--- src/rtl/mc_common_pkg.sv ---
// Shared memory-channel request/response types and the arbiter policy enum.
package mc_common_pkg;

  localparam int ADDR_W = 32;
  localparam int DATA_W = 32;

  typedef struct packed {
    logic              valid;
    logic              we;
    logic [ADDR_W-1:0] addr;
    logic [DATA_W-1:0] wdata;
  } mem_req_t;

  typedef struct packed {
    logic              valid;
    logic [DATA_W-1:0] rdata;
  } mem_resp_t;

  typedef enum logic {
    ARB_RR    = 1'b0,
    ARB_FIXED = 1'b1
  } arb_mode_e;

endpackage

--- src/rtl/tag_fifo.sv ---
// Small synchronous FIFO holding requester indices of in-flight L2 transactions.
module tag_fifo #(
  parameter int WIDTH = 2,
  parameter int DEPTH = 4
) (
  input  logic                     clk,
  input  logic                     rst_n,
  input  logic                     push,
  input  logic                     pop,
  input  logic [WIDTH-1:0]         din,
  output logic [WIDTH-1:0]         dout,
  output logic                     full,
  output logic                     empty,
  output logic [$clog2(DEPTH):0]   count
);

  localparam int AW = $clog2(DEPTH);
  localparam int CW = AW + 1;

  logic [WIDTH-1:0] mem [DEPTH];
  logic [AW-1:0]    wptr, rptr;
  logic             do_push, do_pop;

  assign full    = (count == CW'(DEPTH));
  assign empty   = (count == '0);
  // Push is refused while full even if a pop happens in the same cycle.
  assign do_push = push && !full;
  assign do_pop  = pop && !empty;
  assign dout    = mem[rptr];

  always_ff @(posedge clk) begin
    if (do_push) mem[wptr] <= din;
  end

  always_ff @(posedge clk or negedge rst_n) begin
    if (!rst_n) begin
      wptr  <= '0;
      rptr  <= '0;
      count <= '0;
    end else begin
      if (do_push) wptr <= wptr + 1'b1;
      if (do_pop)  rptr <= rptr + 1'b1;
      case ({do_push, do_pop})
        2'b10:   count <= count + 1'b1;
        2'b01:   count <= count - 1'b1;
        default: count <= count;
      endcase
    end
  end

endmodule

--- src/rtl/l2_rr_arbiter_ot.sv ---
// N-to-1 L2 request arbiter (round-robin or fixed priority) with an outstanding
// limit and in-order response routing back to the issuing requester.
module l2_rr_arbiter_ot
  import mc_common_pkg::*;
#(
  parameter int N          = 4,
  parameter int DEPTH      = 4,
  parameter int FIXED_PRIO = 0
) (
  input  logic                   clk,
  input  logic                   rst_n,
  input  mem_req_t               req [N],
  output logic [N-1:0]           req_ready,
  output mem_resp_t              rsp [N],
  output mem_req_t               l2_req,
  input  logic                   l2_req_ready,
  input  mem_resp_t              l2_resp,
  output logic [$clog2(DEPTH):0] outstanding,
  output logic                   err_orphan
);

  localparam int        IW   = $clog2(N);
  localparam arb_mode_e MODE = (FIXED_PRIO != 0) ? ARB_FIXED : ARB_RR;

  logic [IW-1:0] ptr, grant, head;
  logic          full, empty, accept, pop;

  // Scan from ptr (RR) or from 0 (fixed); idle grant parks on ptr.
  always_comb begin : grant_sel
    int  k;
    logic found;
    k     = 0;
    found = 1'b0;
    grant = ptr;
    for (int i = 0; i < N; i++) begin
      if (MODE == ARB_FIXED) begin
        k = i;
      end else begin
        k = int'(ptr) + i;
        if (k >= N) k = k - N;
      end
      if (!found && req[k].valid) begin
        grant = IW'(k);
        found = 1'b1;
      end
    end
  end

  always_comb begin
    l2_req       = req[grant];
    l2_req.valid = req[grant].valid && !full;
  end

  // rst_n keeps every req_ready low while reset is held.
  assign accept = l2_req.valid && l2_req_ready && rst_n;
  assign pop    = l2_resp.valid && !empty;

  always_comb begin
    for (int i = 0; i < N; i++) begin
      req_ready[i] = accept && (grant == IW'(i));
      rsp[i]       = (pop && head == IW'(i)) ? l2_resp : '0;
    end
  end

  always_ff @(posedge clk or negedge rst_n) begin
    if (!rst_n) begin
      ptr <= '0;
    end else if (MODE == ARB_RR && accept) begin
      ptr <= (grant == IW'(N-1)) ? '0 : grant + 1'b1;
    end
  end

  always_ff @(posedge clk or negedge rst_n) begin
    if (!rst_n) begin
      err_orphan <= 1'b0;
    end else if (l2_resp.valid && empty) begin
      err_orphan <= 1'b1;
    end
  end

  tag_fifo #(
    .WIDTH (IW),
    .DEPTH (DEPTH)
  ) u_tag_fifo (
    .clk   (clk),
    .rst_n (rst_n),
    .push  (accept),
    .pop   (pop),
    .din   (grant),
    .dout  (head),
    .full  (full),
    .empty (empty),
    .count (outstanding)
  );

endmodule

--- config.mk ---
export PLATFORM = ihp-sg13g2
export DESIGN_NAME = l2_rr_arbiter_ot
export DESIGN_NICKNAME = d
export VERILOG_FILES = /design/src/rtl/mc_common_pkg.sv /design/src/rtl/tag_fifo.sv /design/src/rtl/l2_rr_arbiter_ot.sv
export SDC_FILE = /design/constraint.sdc
export NUM_CORES = 1
export LEC_CHECK = 0
export BUFFER_PORTS_ARGS = -buffer_cell sg13g2_buf_2
export CAP_MARGIN = 20
export CORE_AREA = 24 24 157 160
export CTS_CLUSTER_DIAMETER = 40
export DETAILED_ROUTE_END_ITERATION = 8
export DIE_AREA = 0 0 181 184
export GPL_TIMING_DRIVEN = 1
export PLACE_DENSITY = 0.79
export SLEW_MARGIN = 20
export SYNTH_ARGS = -nofsm -noshare
export SYNTH_HDL_FRONTEND = slang
export SYNTH_SLANG_ARGS = --single-unit
--- constraint.sdc ---
create_clock -name clk -period 2 [get_ports clk]
set_clock_uncertainty 0.05 [all_clocks]
set_input_delay 0.4 -clock clk [delete_from_list [all_inputs] [get_ports clk]]
set_output_delay 0.4 -clock clk [all_outputs]
set_load 0.01 [all_outputs]
==> impl_metrics.py, run 1 <==
metrics = {
    "status": {
        "status": "complete, no violations",
    },
    "synth": {
        "synth_top_cell_by_area": "mux4_1",
        "ys_ff_latch": 18,
        "yosysUniqueCellTypes": 32,
        "yosysTopAreaCellShare_pct": 42.3,
        "synthFlopType": "dfrbpq_1",
        "synth_area_leaders": "mux4_1 (42%), and2_1 (19%), dfrbpq_1 (15%), buf_8 (3.5%), buf_2 (2.6%)",
        "syn_inst": 330,
        "syn_area_mm2": 0.00603,
        "yosysMostFrequentCell": "and2_1",
        "synthTopCellsByCount": "and2_1 (128), mux4_1 (67), dfrbpq_1 (18), buf_2 (17), nand2_1 (10)",
        "syn_area_per_cell_um2": 18.3,
        "ys_seq_area_share_pct": 14.6,
        "yosys_warnings": 1,
    },
    "floorplan": {
        "fp.dieArea_mm2": 0.0333,
        "die_h_um": 184,
        "ios": 506,
        "rows": 35,
        "core_area_mm2": 0.0176,
        "dieWidth_um": 181,
        "initial_core_util_pct": 34.3,
        "n_tap_cell": 0,
    },
    "pwr": {
        "vdd_drop_max_mv": 10.3,
        "switching_share_pct": 37.5,
        "switching_power_mw": 1.92,
        "combPwrFrac_pct": 81.0,
        "p_leak_nw": 503,
        "seq_power_share_pct": 15.6,
        "intPower_mw": 3.20,
        "p_clk_share_pct": 3.5,
        "power.density_mw_per_mm2": 464,
        "power.total_mw": 5.12,
    },
    "cts": {
        "postCtsHoldBufs": 0,
        "numCtsBuffers": 5,
        "cts_sinks": 18,
        "clockRootBuffer": "buf_4",
        "cts_tree": "done",
        "htreeDepth": 2,
        "clk_path_buf_depth": 2,
        "clkTransAtPathRegs_ns": 0.04,
        "clock_latency_ns": 0.19,
    },
    "grt": {
        "grt_use_metal3_pct": 26.2,
        "grt_pass1_wl_um": 47900,
        "top_usage_layer": "Metal2",
        "grt_util_all_layers_pct": 14.1,
        "antenna_found_initial": 0,
        "use_metal4_pct": 1.11,
        "grt_max_degree": 9,
        "grtUsagemetal2_pct": 29.4,
        "grt_pass1_vias": 4898,
        "grt.overflow.total": 0,
    },
    "detailed_routing": {
        "antenna_left": 0,
        "vias": 4773,
        "firstDrtPassIters": 4,
        "via_per_inst": 5.44,
        "wl_per_cell_um": 42.8,
        "wl_um": 37600,
        "drt-initial-drc-count": 316,
        "drc": 0,
    },
    "worst_setup_path": {
        "crit_chain": "buf_8, nor2b_2, nand2b_2, a221oi_1, buf_2, buf_8, buf_16, buf_8, mux4_1, buf_2",
        "cpMaxStageDelayCell": "mux4_1",
        "cpMostUsedCell": "buf_8",
        "worstPathArrival_ns": 1.49,
        "worstReg2RegEnd": "u_tag_fifo.count[1]",
        "crit_path_max_fanout": 8,
        "regToRegSetupSlack_ns": 0.54,
        "path_class": "primary input to primary output",
        "cp.required_ns": 1.55,
        "cp_slowest_stage_delay_ns": 0.20,
        "endpoint_kind": "primary output",
        "regToRegStartpoint": "u_tag_fifo.count[1]",
        "startpoint_type": "primary input",
        "worst-r2r-cell-count": 7,
    },
    "min_path": {
        "min_path_type": "flop to flop",
        "min_path_cells": 1,
        "hp-start": "err_orphan",
        "min_to": "err_orphan",
    },
    "flow_run": {
        "maxCapViolations": 0,
    },
    "placement": {
        "place.gp.congestion": 0.751,
        "dpl.hpwl_um": 34300,
        "io_buffers": 505,
    },
    "cells_and_area": {
        "fin_util_pct": 62.8,
        "area_delta_synth_final_pct": 83.0,
        "nets": 1178,
        "antennaDiodeCount": 0,
        "drive_gt1_share_pct": 63.1,
    },
    "sta": {
        "relSlewSlack_pct": 88.2,
        "worst_pin_slew_ns": 0.295,
        "hold_viol": 0,
        "finalMaxSlewViolations": 0,
        "max_freq_mhz": 516,
        "timing.final.crit_period_ns": 1.94,
        "drv_fanout": 0,
        "tns_ns": 0,
        "grt_setup_unrepaired": "false",
        "fin_crit_sh_pct": 96.9,
        "setup_violations": 0,
    },
}
layout make-up:
type | count | area (um2)
fillers | 962 | 6550
repair buffers | 570 | 5460
multi-input cells | 269 | 4520
flip-flops and latches | 18 | 884
clock buffers | 5 | 72.6
tie cells | 8 | 58.1
inverters | 6 | 32.7
clock inverters | 2 | 10.9
power groups by stage:
stage          Clock, mW  Sequential, mW  Combinational, mW
4_1_cts            0.183           0.798               4.01
6_report           0.177           0.797               4.14
3_3_place_gp           0           0.799               3.91
3_5_place_dp           0           0.805               3.96
2_1_floorplan          0           0.766               2.53
5_1_grt            0.200           0.817               4.35
critical path: cells and delay by family:
kind            cells  cell delay [ns]
compound gates      1             0.18
buf+inv             6             0.52
mux                 1             0.20
simple gates        2             0.18
flip-flops by register name, summed over array words and instances, names as in the netlist:
| register | cells |
|---|---|
| err_orphan | 1 |
| ptr | 2 |
| u_tag_fifo.count | 3 |
| u_tag_fifo.mem | 8 |
| u_tag_fifo.rptr | 2 |
| u_tag_fifo.wptr | 2 |
routing by layer:
layer	wire length [um]	part of all wire, %	vias up
Metal1	-	-	2378
Metal2	16400	43	2251
Metal3	19800	53	144
Metal4	1500	4.0	0
Metal5	0	0	-
through the flow:
stage | cells | hold slack, ns | area (um2) | setup slack, ns
floorplan | 337 | 0.212 | 6080 | 0.280
CTS | 873 | 0.239 | 10900 | 0.00332
global placement | 863 | 0.224 | 10700 | 0.0196
global route | 878 | 0.257 | 11000 | 0.000953
finish | 878 | 0.239 | 11000 | 0.0621
detailed placement | 864 | 0.226 | 10700 | -0.195
cell usage in the layout, fill, tap and decap left out, drive strengths merged:
master  count
buf       575
and2      128
mux4       67
dfrbpq     18
nand2      10
nor2        9
inv         8
tiehi       8
mux2        7
o21ai       6
a21oi       6
nor3        6
nand2b      6
xnor2       4
and3        3
or2         2
a221oi      2
nand3b      2
or3         2
nand3       2
xor2        2
nor2b       2
nand4       1
a22oi       1
a21o        1
worst max-delay path by stage:
stage                      end  depth (start not counted)     start  slack [ns]
finish              l2_req[53]                         10  req[131]        0.06
global route        l2_req[48]                          8  req[131]       0.001
CTS                 l2_req[25]                          8  req[131]       0.003
detailed placement  l2_req[35]                         10  req[131]       -0.19
global placement    l2_req[29]                          8  req[131]        0.02
floorplan           l2_req[37]                          8   req[65]        0.28
logic make-up (layout without fill, tap and decap cells):
kind of cell / after synthesis / in the layout / share of synthesized area [%]
compound gates: 16 / 16 / 2.68
xor+xnor: 6 / 6 / 1.44
buf+inv: 42 / 583 / 10.4
flops: 18 / 18 / 14.6
mux: 74 / 74 / 44.4
other cells: 1 / 8 / 0.120
simple gates: 173 / 173 / 26.3
timing repair:
action / CTS / global route
pin swaps: 1 / 4
setup buffers: 2 / 5
setup endpoints to repair: 19 / 52
resized for setup: 6 / 17
Note: power is estimated with default switching activity, not from simulation.
==> run 2: changes to the inputs <==
==> constraint.sdc (replaced) <==
create_clock -name clk -period 2 [get_ports clk]
set_clock_uncertainty 0.05 [all_clocks]
set_input_delay 0.4 -clock clk [delete_from_list [all_inputs] [get_ports clk]]
set_output_delay 0.4 -clock clk [all_outputs]
set_load 0.05 [all_outputs]
==> impl_metrics.py, run 2 (synthesis gave the netlist of run 1 again) <==
metrics = {
    "status": {
        "status": "complete, no violations",
    },
    "worst_setup_path": {
        "worstReg2RegEnd": "u_tag_fifo.count[1]",
        "crit_path_max_fanout": 8,
        "startpoint_type": "primary input",
        "endpoint_kind": "primary output",
        "path_class": "primary input to primary output",
        "cp.required_ns": 1.55,
        "regToRegStartpoint": "u_tag_fifo.count[1]",
        "regToRegSetupSlack_ns": 0.59,
        "worst-r2r-cell-count": 7,
        "crit_start": "req[131]",
        "worstPathArrival_ns": 1.53,
    },
    "sta": {
        "fin_ws_ns": 0.0203,
        "grt_setup_unrepaired": "true",
        "drv_fanout": 0,
        "relSlewSlack_pct": 89.9,
        "worst_pin_slew_ns": 0.253,
        "max_freq_mhz": 505,
        "setup_violations": 0,
        "finalMaxSlewViolations": 0,
        "fin_crit_sh_pct": 99.0,
        "hold_viol": 0,
        "tns_ns": 0,
        "whs_ns": 0.237,
        "timing.final.crit_period_ns": 1.98,
    },
    "cells_and_area": {
        "area.sequential_um2": 882,
        "fin_util_pct": 66.3,
        "layout_commonest_cell": "buf_2",
        "area_delta_synth_final_pct": 93.2,
        "fillers": 840,
        "most-common-layout-cells": "buf_2 (463), and2_1 (128), mux4_1 (67)",
        "stdcell_area_mm2": 0.0117,
        "reg_top3": "u_tag_fifo.mem (8), u_tag_fifo.count (3)",
        "largest_reg_flops": 8,
        "largest-register": "u_tag_fifo.mem",
        "multi_input_area_mm2": 0.00453,
        "drive_gt1_share_pct": 62.9,
        "antennaDiodeCount": 0,
        "nets": 1182,
    },
    "min_path": {
        "hp-start": "err_orphan",
        "min_to": "err_orphan",
        "min_path_cells": 1,
        "min_path_type": "flop to flop",
    },
    "placement": {
        "placed_area_mm2": 0.0107,
        "io_buffers": 505,
        "dp_slack_ns": -0.108,
        "dpl.hpwl_um": 34800,
        "place.gp.congestion": 0.765,
    },
    "pwr": {
        "power.density_mw_per_mm2": 630,
        "vdd_drop_max_mv": 4.80,
        "p_leak_nw": 500,
    },
    "grt": {
        "grtUsagemetal2_pct": 30.3,
        "antenna_found_initial": 0,
        "top_usage_layer": "Metal2",
        "grt_use_metal3_pct": 26.3,
        "grt_pass1_wl_um": 49400,
        "grt_util_all_layers_pct": 14.5,
        "grt_pass1_vias": 5105,
        "grt.overflow.total": 0,
        "use_metal4_pct": 2.04,
        "grt_max_degree": 9,
    },
    "cts": {
        "postCtsHoldBufs": 0,
        "clock_latency_ns": 0.18,
        "clkTransAtPathRegs_ns": 0.04,
        "clockRootBuffer": "buf_4",
        "htreeDepth": 2,
        "numCtsBuffers": 5,
        "cts_tree": "done",
        "cts_sinks": 18,
        "clk_path_buf_depth": 2,
    },
    "floorplan": {
        "ios": 506,
        "initial_core_util_pct": 34.3,
        "die_h_um": 184,
        "core_area_mm2": 0.0176,
        "dieWidth_um": 181,
        "fp.dieArea_mm2": 0.0333,
        "rows": 35,
        "n_tap_cell": 0,
    },
    "detailed_routing": {
        "vias": 5385,
        "antenna_left": 0,
        "drc": 0,
        "drt-initial-drc-count": 538,
        "via_per_inst": 6.11,
        "wl_um": 41600,
        "firstDrtPassIters": 5,
        "wl_per_cell_um": 47.2,
    },
    "flow_run": {
        "maxCapViolations": 0,
    },
}
## run 2: worst max path at each step
stage	end	slack, ns
floorplan	req_ready[0]	-0.11
global placement	l2_req[53]	-0.05
detailed placement	l2_req[53]	-0.11
CTS	l2_req[13]	-0.001
global route	l2_req[34]	-0.04
finish	l2_req[34]	0.02
## run 2: final cells by class
cell class                 instances  area share (%)
clock buffer                       5           0.623
clock inverter                     2          0.0934
inverter                           6           0.280
multi-input combinational        269            38.8
sequential                        18            7.56
tie                                8           0.498
timing repair buffer             574            52.1
## run 2: worst max-delay path: stages
cell and delay, ns:
buf_16 0.06, buf_8 0.07, nor2_2 0.07, o21ai_1 0.07
a221oi_1 0.13, buf_2 0.15, buf_16 0.11, buf_16 0.08
mux4_1 0.27, buf_8 0.12
## run 2: power by group
group          total, mW  switching [mW]  internal [mW]
Sequential         0.799          0.0990          0.700
Combinational       6.37            3.53           2.84
Clock              0.175          0.0805         0.0947
Total               7.35            3.71           3.63
## run 2: stage by stage
stage | total power [mW] | cells
after global placement | 6.40 | 866
after global routing | 7.57 | 882
final | 7.35 | 882
after floorplan | 4.96 | 337
after CTS | 6.69 | 875
after detailed placement | 6.46 | 866
## run 2: metal layers
| layer | vias up | routed length (um) |
|---|---|---|
| Metal1 | 2384 | - |
| Metal2 | 2666 | 17700 |
| Metal3 | 321 | 20500 |
| Metal4 | 14 | 3230 |
| Metal5 | - | 169 |
## run 2: what timing repair did
item	CTS	global route
endpoints found under the hold margin	0	0
pin swaps	1	2
setup buffers	2	7
resized for setup	11	88
setup endpoints to repair	57	122
==> run 3: changes to the inputs <==
GPL_TIMING_DRIVEN = 0   (was 1)
==> impl_metrics.py, run 3 (synthesis gave the netlist of run 1 again) <==
metrics = {
    "grt": {
        "grt_use_metal3_pct": 27.0,
        "grtUsagemetal2_pct": 33.1,
        "grt_max_degree": 9,
        "antenna_found_initial": 0,
        "grt.overflow.total": 0,
        "grt_pass1_wl_um": 53400,
        "grt_pass1_vias": 5227,
        "grt_util_all_layers_pct": 15.8,
        "top_usage_layer": "Metal2",
        "use_metal4_pct": 4.03,
    },
    "status": {
        "violations": "negative setup slack",
        "status": "finished with violations",
    },
    "placement": {
        "io_buffers": 504,
        "dpl.hpwl_um": 34700,
        "place.gp.congestion": 0.765,
    },
    "cells_and_area": {
        "largest-register": "u_tag_fifo.mem",
        "area_delta_synth_final_pct": 105,
        "reg_top3": "u_tag_fifo.mem (8), u_tag_fifo.count (3)",
        "nets": 1201,
        "fin_util_pct": 70.2,
        "layout_commonest_cell": "buf_2",
        "antennaDiodeCount": 0,
        "drive_gt1_share_pct": 65.7,
        "largest_reg_flops": 8,
        "most-common-layout-cells": "buf_2 (462), and2_1 (128), buf_4 (72)",
    },
    "sta": {
        "max_freq_mhz": 471,
        "worst_pin_slew_ns": 0.244,
        "hold_viol": 0,
        "grt_setup_unrepaired": "true",
        "fin_crit_sh_pct": 106,
        "timing.final.crit_period_ns": 2.12,
        "fin_ws_ns": -0.122,
        "setup_violations": 57,
        "finalMaxSlewViolations": 0,
        "relSlewSlack_pct": 90.3,
        "drv_fanout": 0,
    },
    "worst_setup_path": {
        "worstPathArrival_ns": 1.67,
        "crit_path_max_fanout": 8,
        "cpMaxStageDelayCell": "mux4_1",
        "cpMostUsedCell": "buf_16",
        "crit_start": "req[263]",
        "worstSetupEndpoint": "l2_req[24]",
        "regToRegSetupSlack_ns": 0.64,
        "worstReg2RegEnd": "ptr[1]",
        "crit_chain": "buf_16, nor2_2, o21ai_1, a221oi_1, buf_2, buf_2, buf_8, buf_16, buf_16, mux4_1, buf_8",
        "endpoint_kind": "primary output",
        "worst-r2r-cell-count": 10,
        "path_class": "primary input to primary output",
        "cp_slowest_stage_delay_ns": 0.27,
        "cp.required_ns": 1.55,
        "startpoint_type": "primary input",
        "regToRegStartpoint": "ptr[1]",
    },
    "cts": {
        "htreeDepth": 2,
        "clock_latency_ns": 0.19,
        "clkTransAtPathRegs_ns": 0.04,
        "clockRootBuffer": "buf_4",
        "clk_path_buf_depth": 2,
        "numCtsBuffers": 5,
        "postCtsHoldBufs": 0,
        "cts_tree": "done",
        "cts_sinks": 18,
    },
    "pwr": {
        "power.total_mw": 7.95,
        "p_leak_nw": 487,
        "vdd_drop_max_mv": 12.5,
        "power.density_mw_per_mm2": 644,
    },
    "min_path": {
        "min_path_type": "flop to flop",
    },
    "floorplan": {
        "ios": 506,
        "die_h_um": 184,
        "dieWidth_um": 181,
        "core_area_mm2": 0.0176,
        "initial_core_util_pct": 34.3,
        "n_tap_cell": 0,
        "rows": 35,
        "fp.dieArea_mm2": 0.0333,
    },
    "detailed_routing": {
        "wl_per_cell_um": 50.0,
        "wl_metal4_um": 5170,
        "antenna_left": 0,
        "wl_metal3_um": 20800,
        "vias": 5761,
        "via_per_inst": 6.39,
        "drc": 0,
        "drt-initial-drc-count": 461,
        "wl_um": 45000,
        "metal2_length_um": 18500,
        "firstDrtPassIters": 5,
    },
    "flow_run": {
        "maxCapViolations": 0,
    },
}
-- run 3: cell count changes in the layout (fill, tap and decap cells not counted), moves of 3 or more --
cell and change:
buf_4 +23, dfrbpq_2 +3, dfrbpq_1 -3, buf_1 -18
buf_16 +7, buf_8 +8
-- run 3: final cells by class --
cell class                      instances  area [um2]
Timing Repair Buffer                  557        6090
Fill cell                             744        5230
Multi-Input combinational cell        269        4520
Sequential cell                        18         887
Buffer                                 36         682
Clock buffer                            5        72.6
Tie cell                                8        58.1
Inverter                                6        32.7
Clock inverter                          2        10.9
-- run 3: what timing repair did --
action | in CTS | in global routing
resized for setup | 91 | 80
setup buffers | 8 | 16
endpoints found under the setup margin | 152 | 160
pin swaps | 3 | 6
gates cloned | 0 | 0
-- run 3: worst min path at each step --
stage | cells after the start | slack [ns] | startpoint | to
finish | 2 | 0.24 | u_tag_fifo.mem[2][1] | u_tag_fifo.mem[2][1]
floorplan | 2 | 0.21 | u_tag_fifo.mem[2][1] | u_tag_fifo.mem[2][1]
detailed placement | 1 | 0.23 | err_orphan | err_orphan
CTS | 2 | 0.25 | u_tag_fifo.mem[3][1] | u_tag_fifo.mem[3][1]
global route | 1 | 0.26 | err_orphan | err_orphan
global placement | 1 | 0.22 | err_orphan | err_orphan
-- run 3: critical path: cells and delay by family --
family | cells | cell delay (ns)
and+or+nand+nor | 1 | 0.09
AOI/OAI and AO/OA | 2 | 0.26
buffers and inverters | 7 | 0.65
muxes | 1 | 0.27
-- run 3: through the flow --
step	hold slack (ns)	setup TNS, ns	setup slack, ns	instances	area (um2)
2_1_floorplan	0.212	-0.218	-0.109	337	6080
3_3_place_gp	0.224	-0.0148	-0.00513	841	10700
3_5_place_dp	0.231	-36.51	-0.793	871	10900
4_1_cts	0.246	-0.0482	-0.0203	886	11600
5_1_grt	0.264	-8.06	-0.195	901	12400
6_report	0.243	-3.41	-0.122	901	12400
-- run 3: metal layers --
metal	up-vias	share of wire (%)
Metal1	2425	-
Metal5	-	1.3
Metal3	461	46
Metal2	2828	41
Metal4	47	11
-- run 3: power breakdown --
group | switching (mW) | internal (mW) | total, mW
logic | 3.75 | 3.24 | 6.99
clock network | 0.0820 | 0.0947 | 0.177
registers | 0.0819 | 0.704 | 0.786
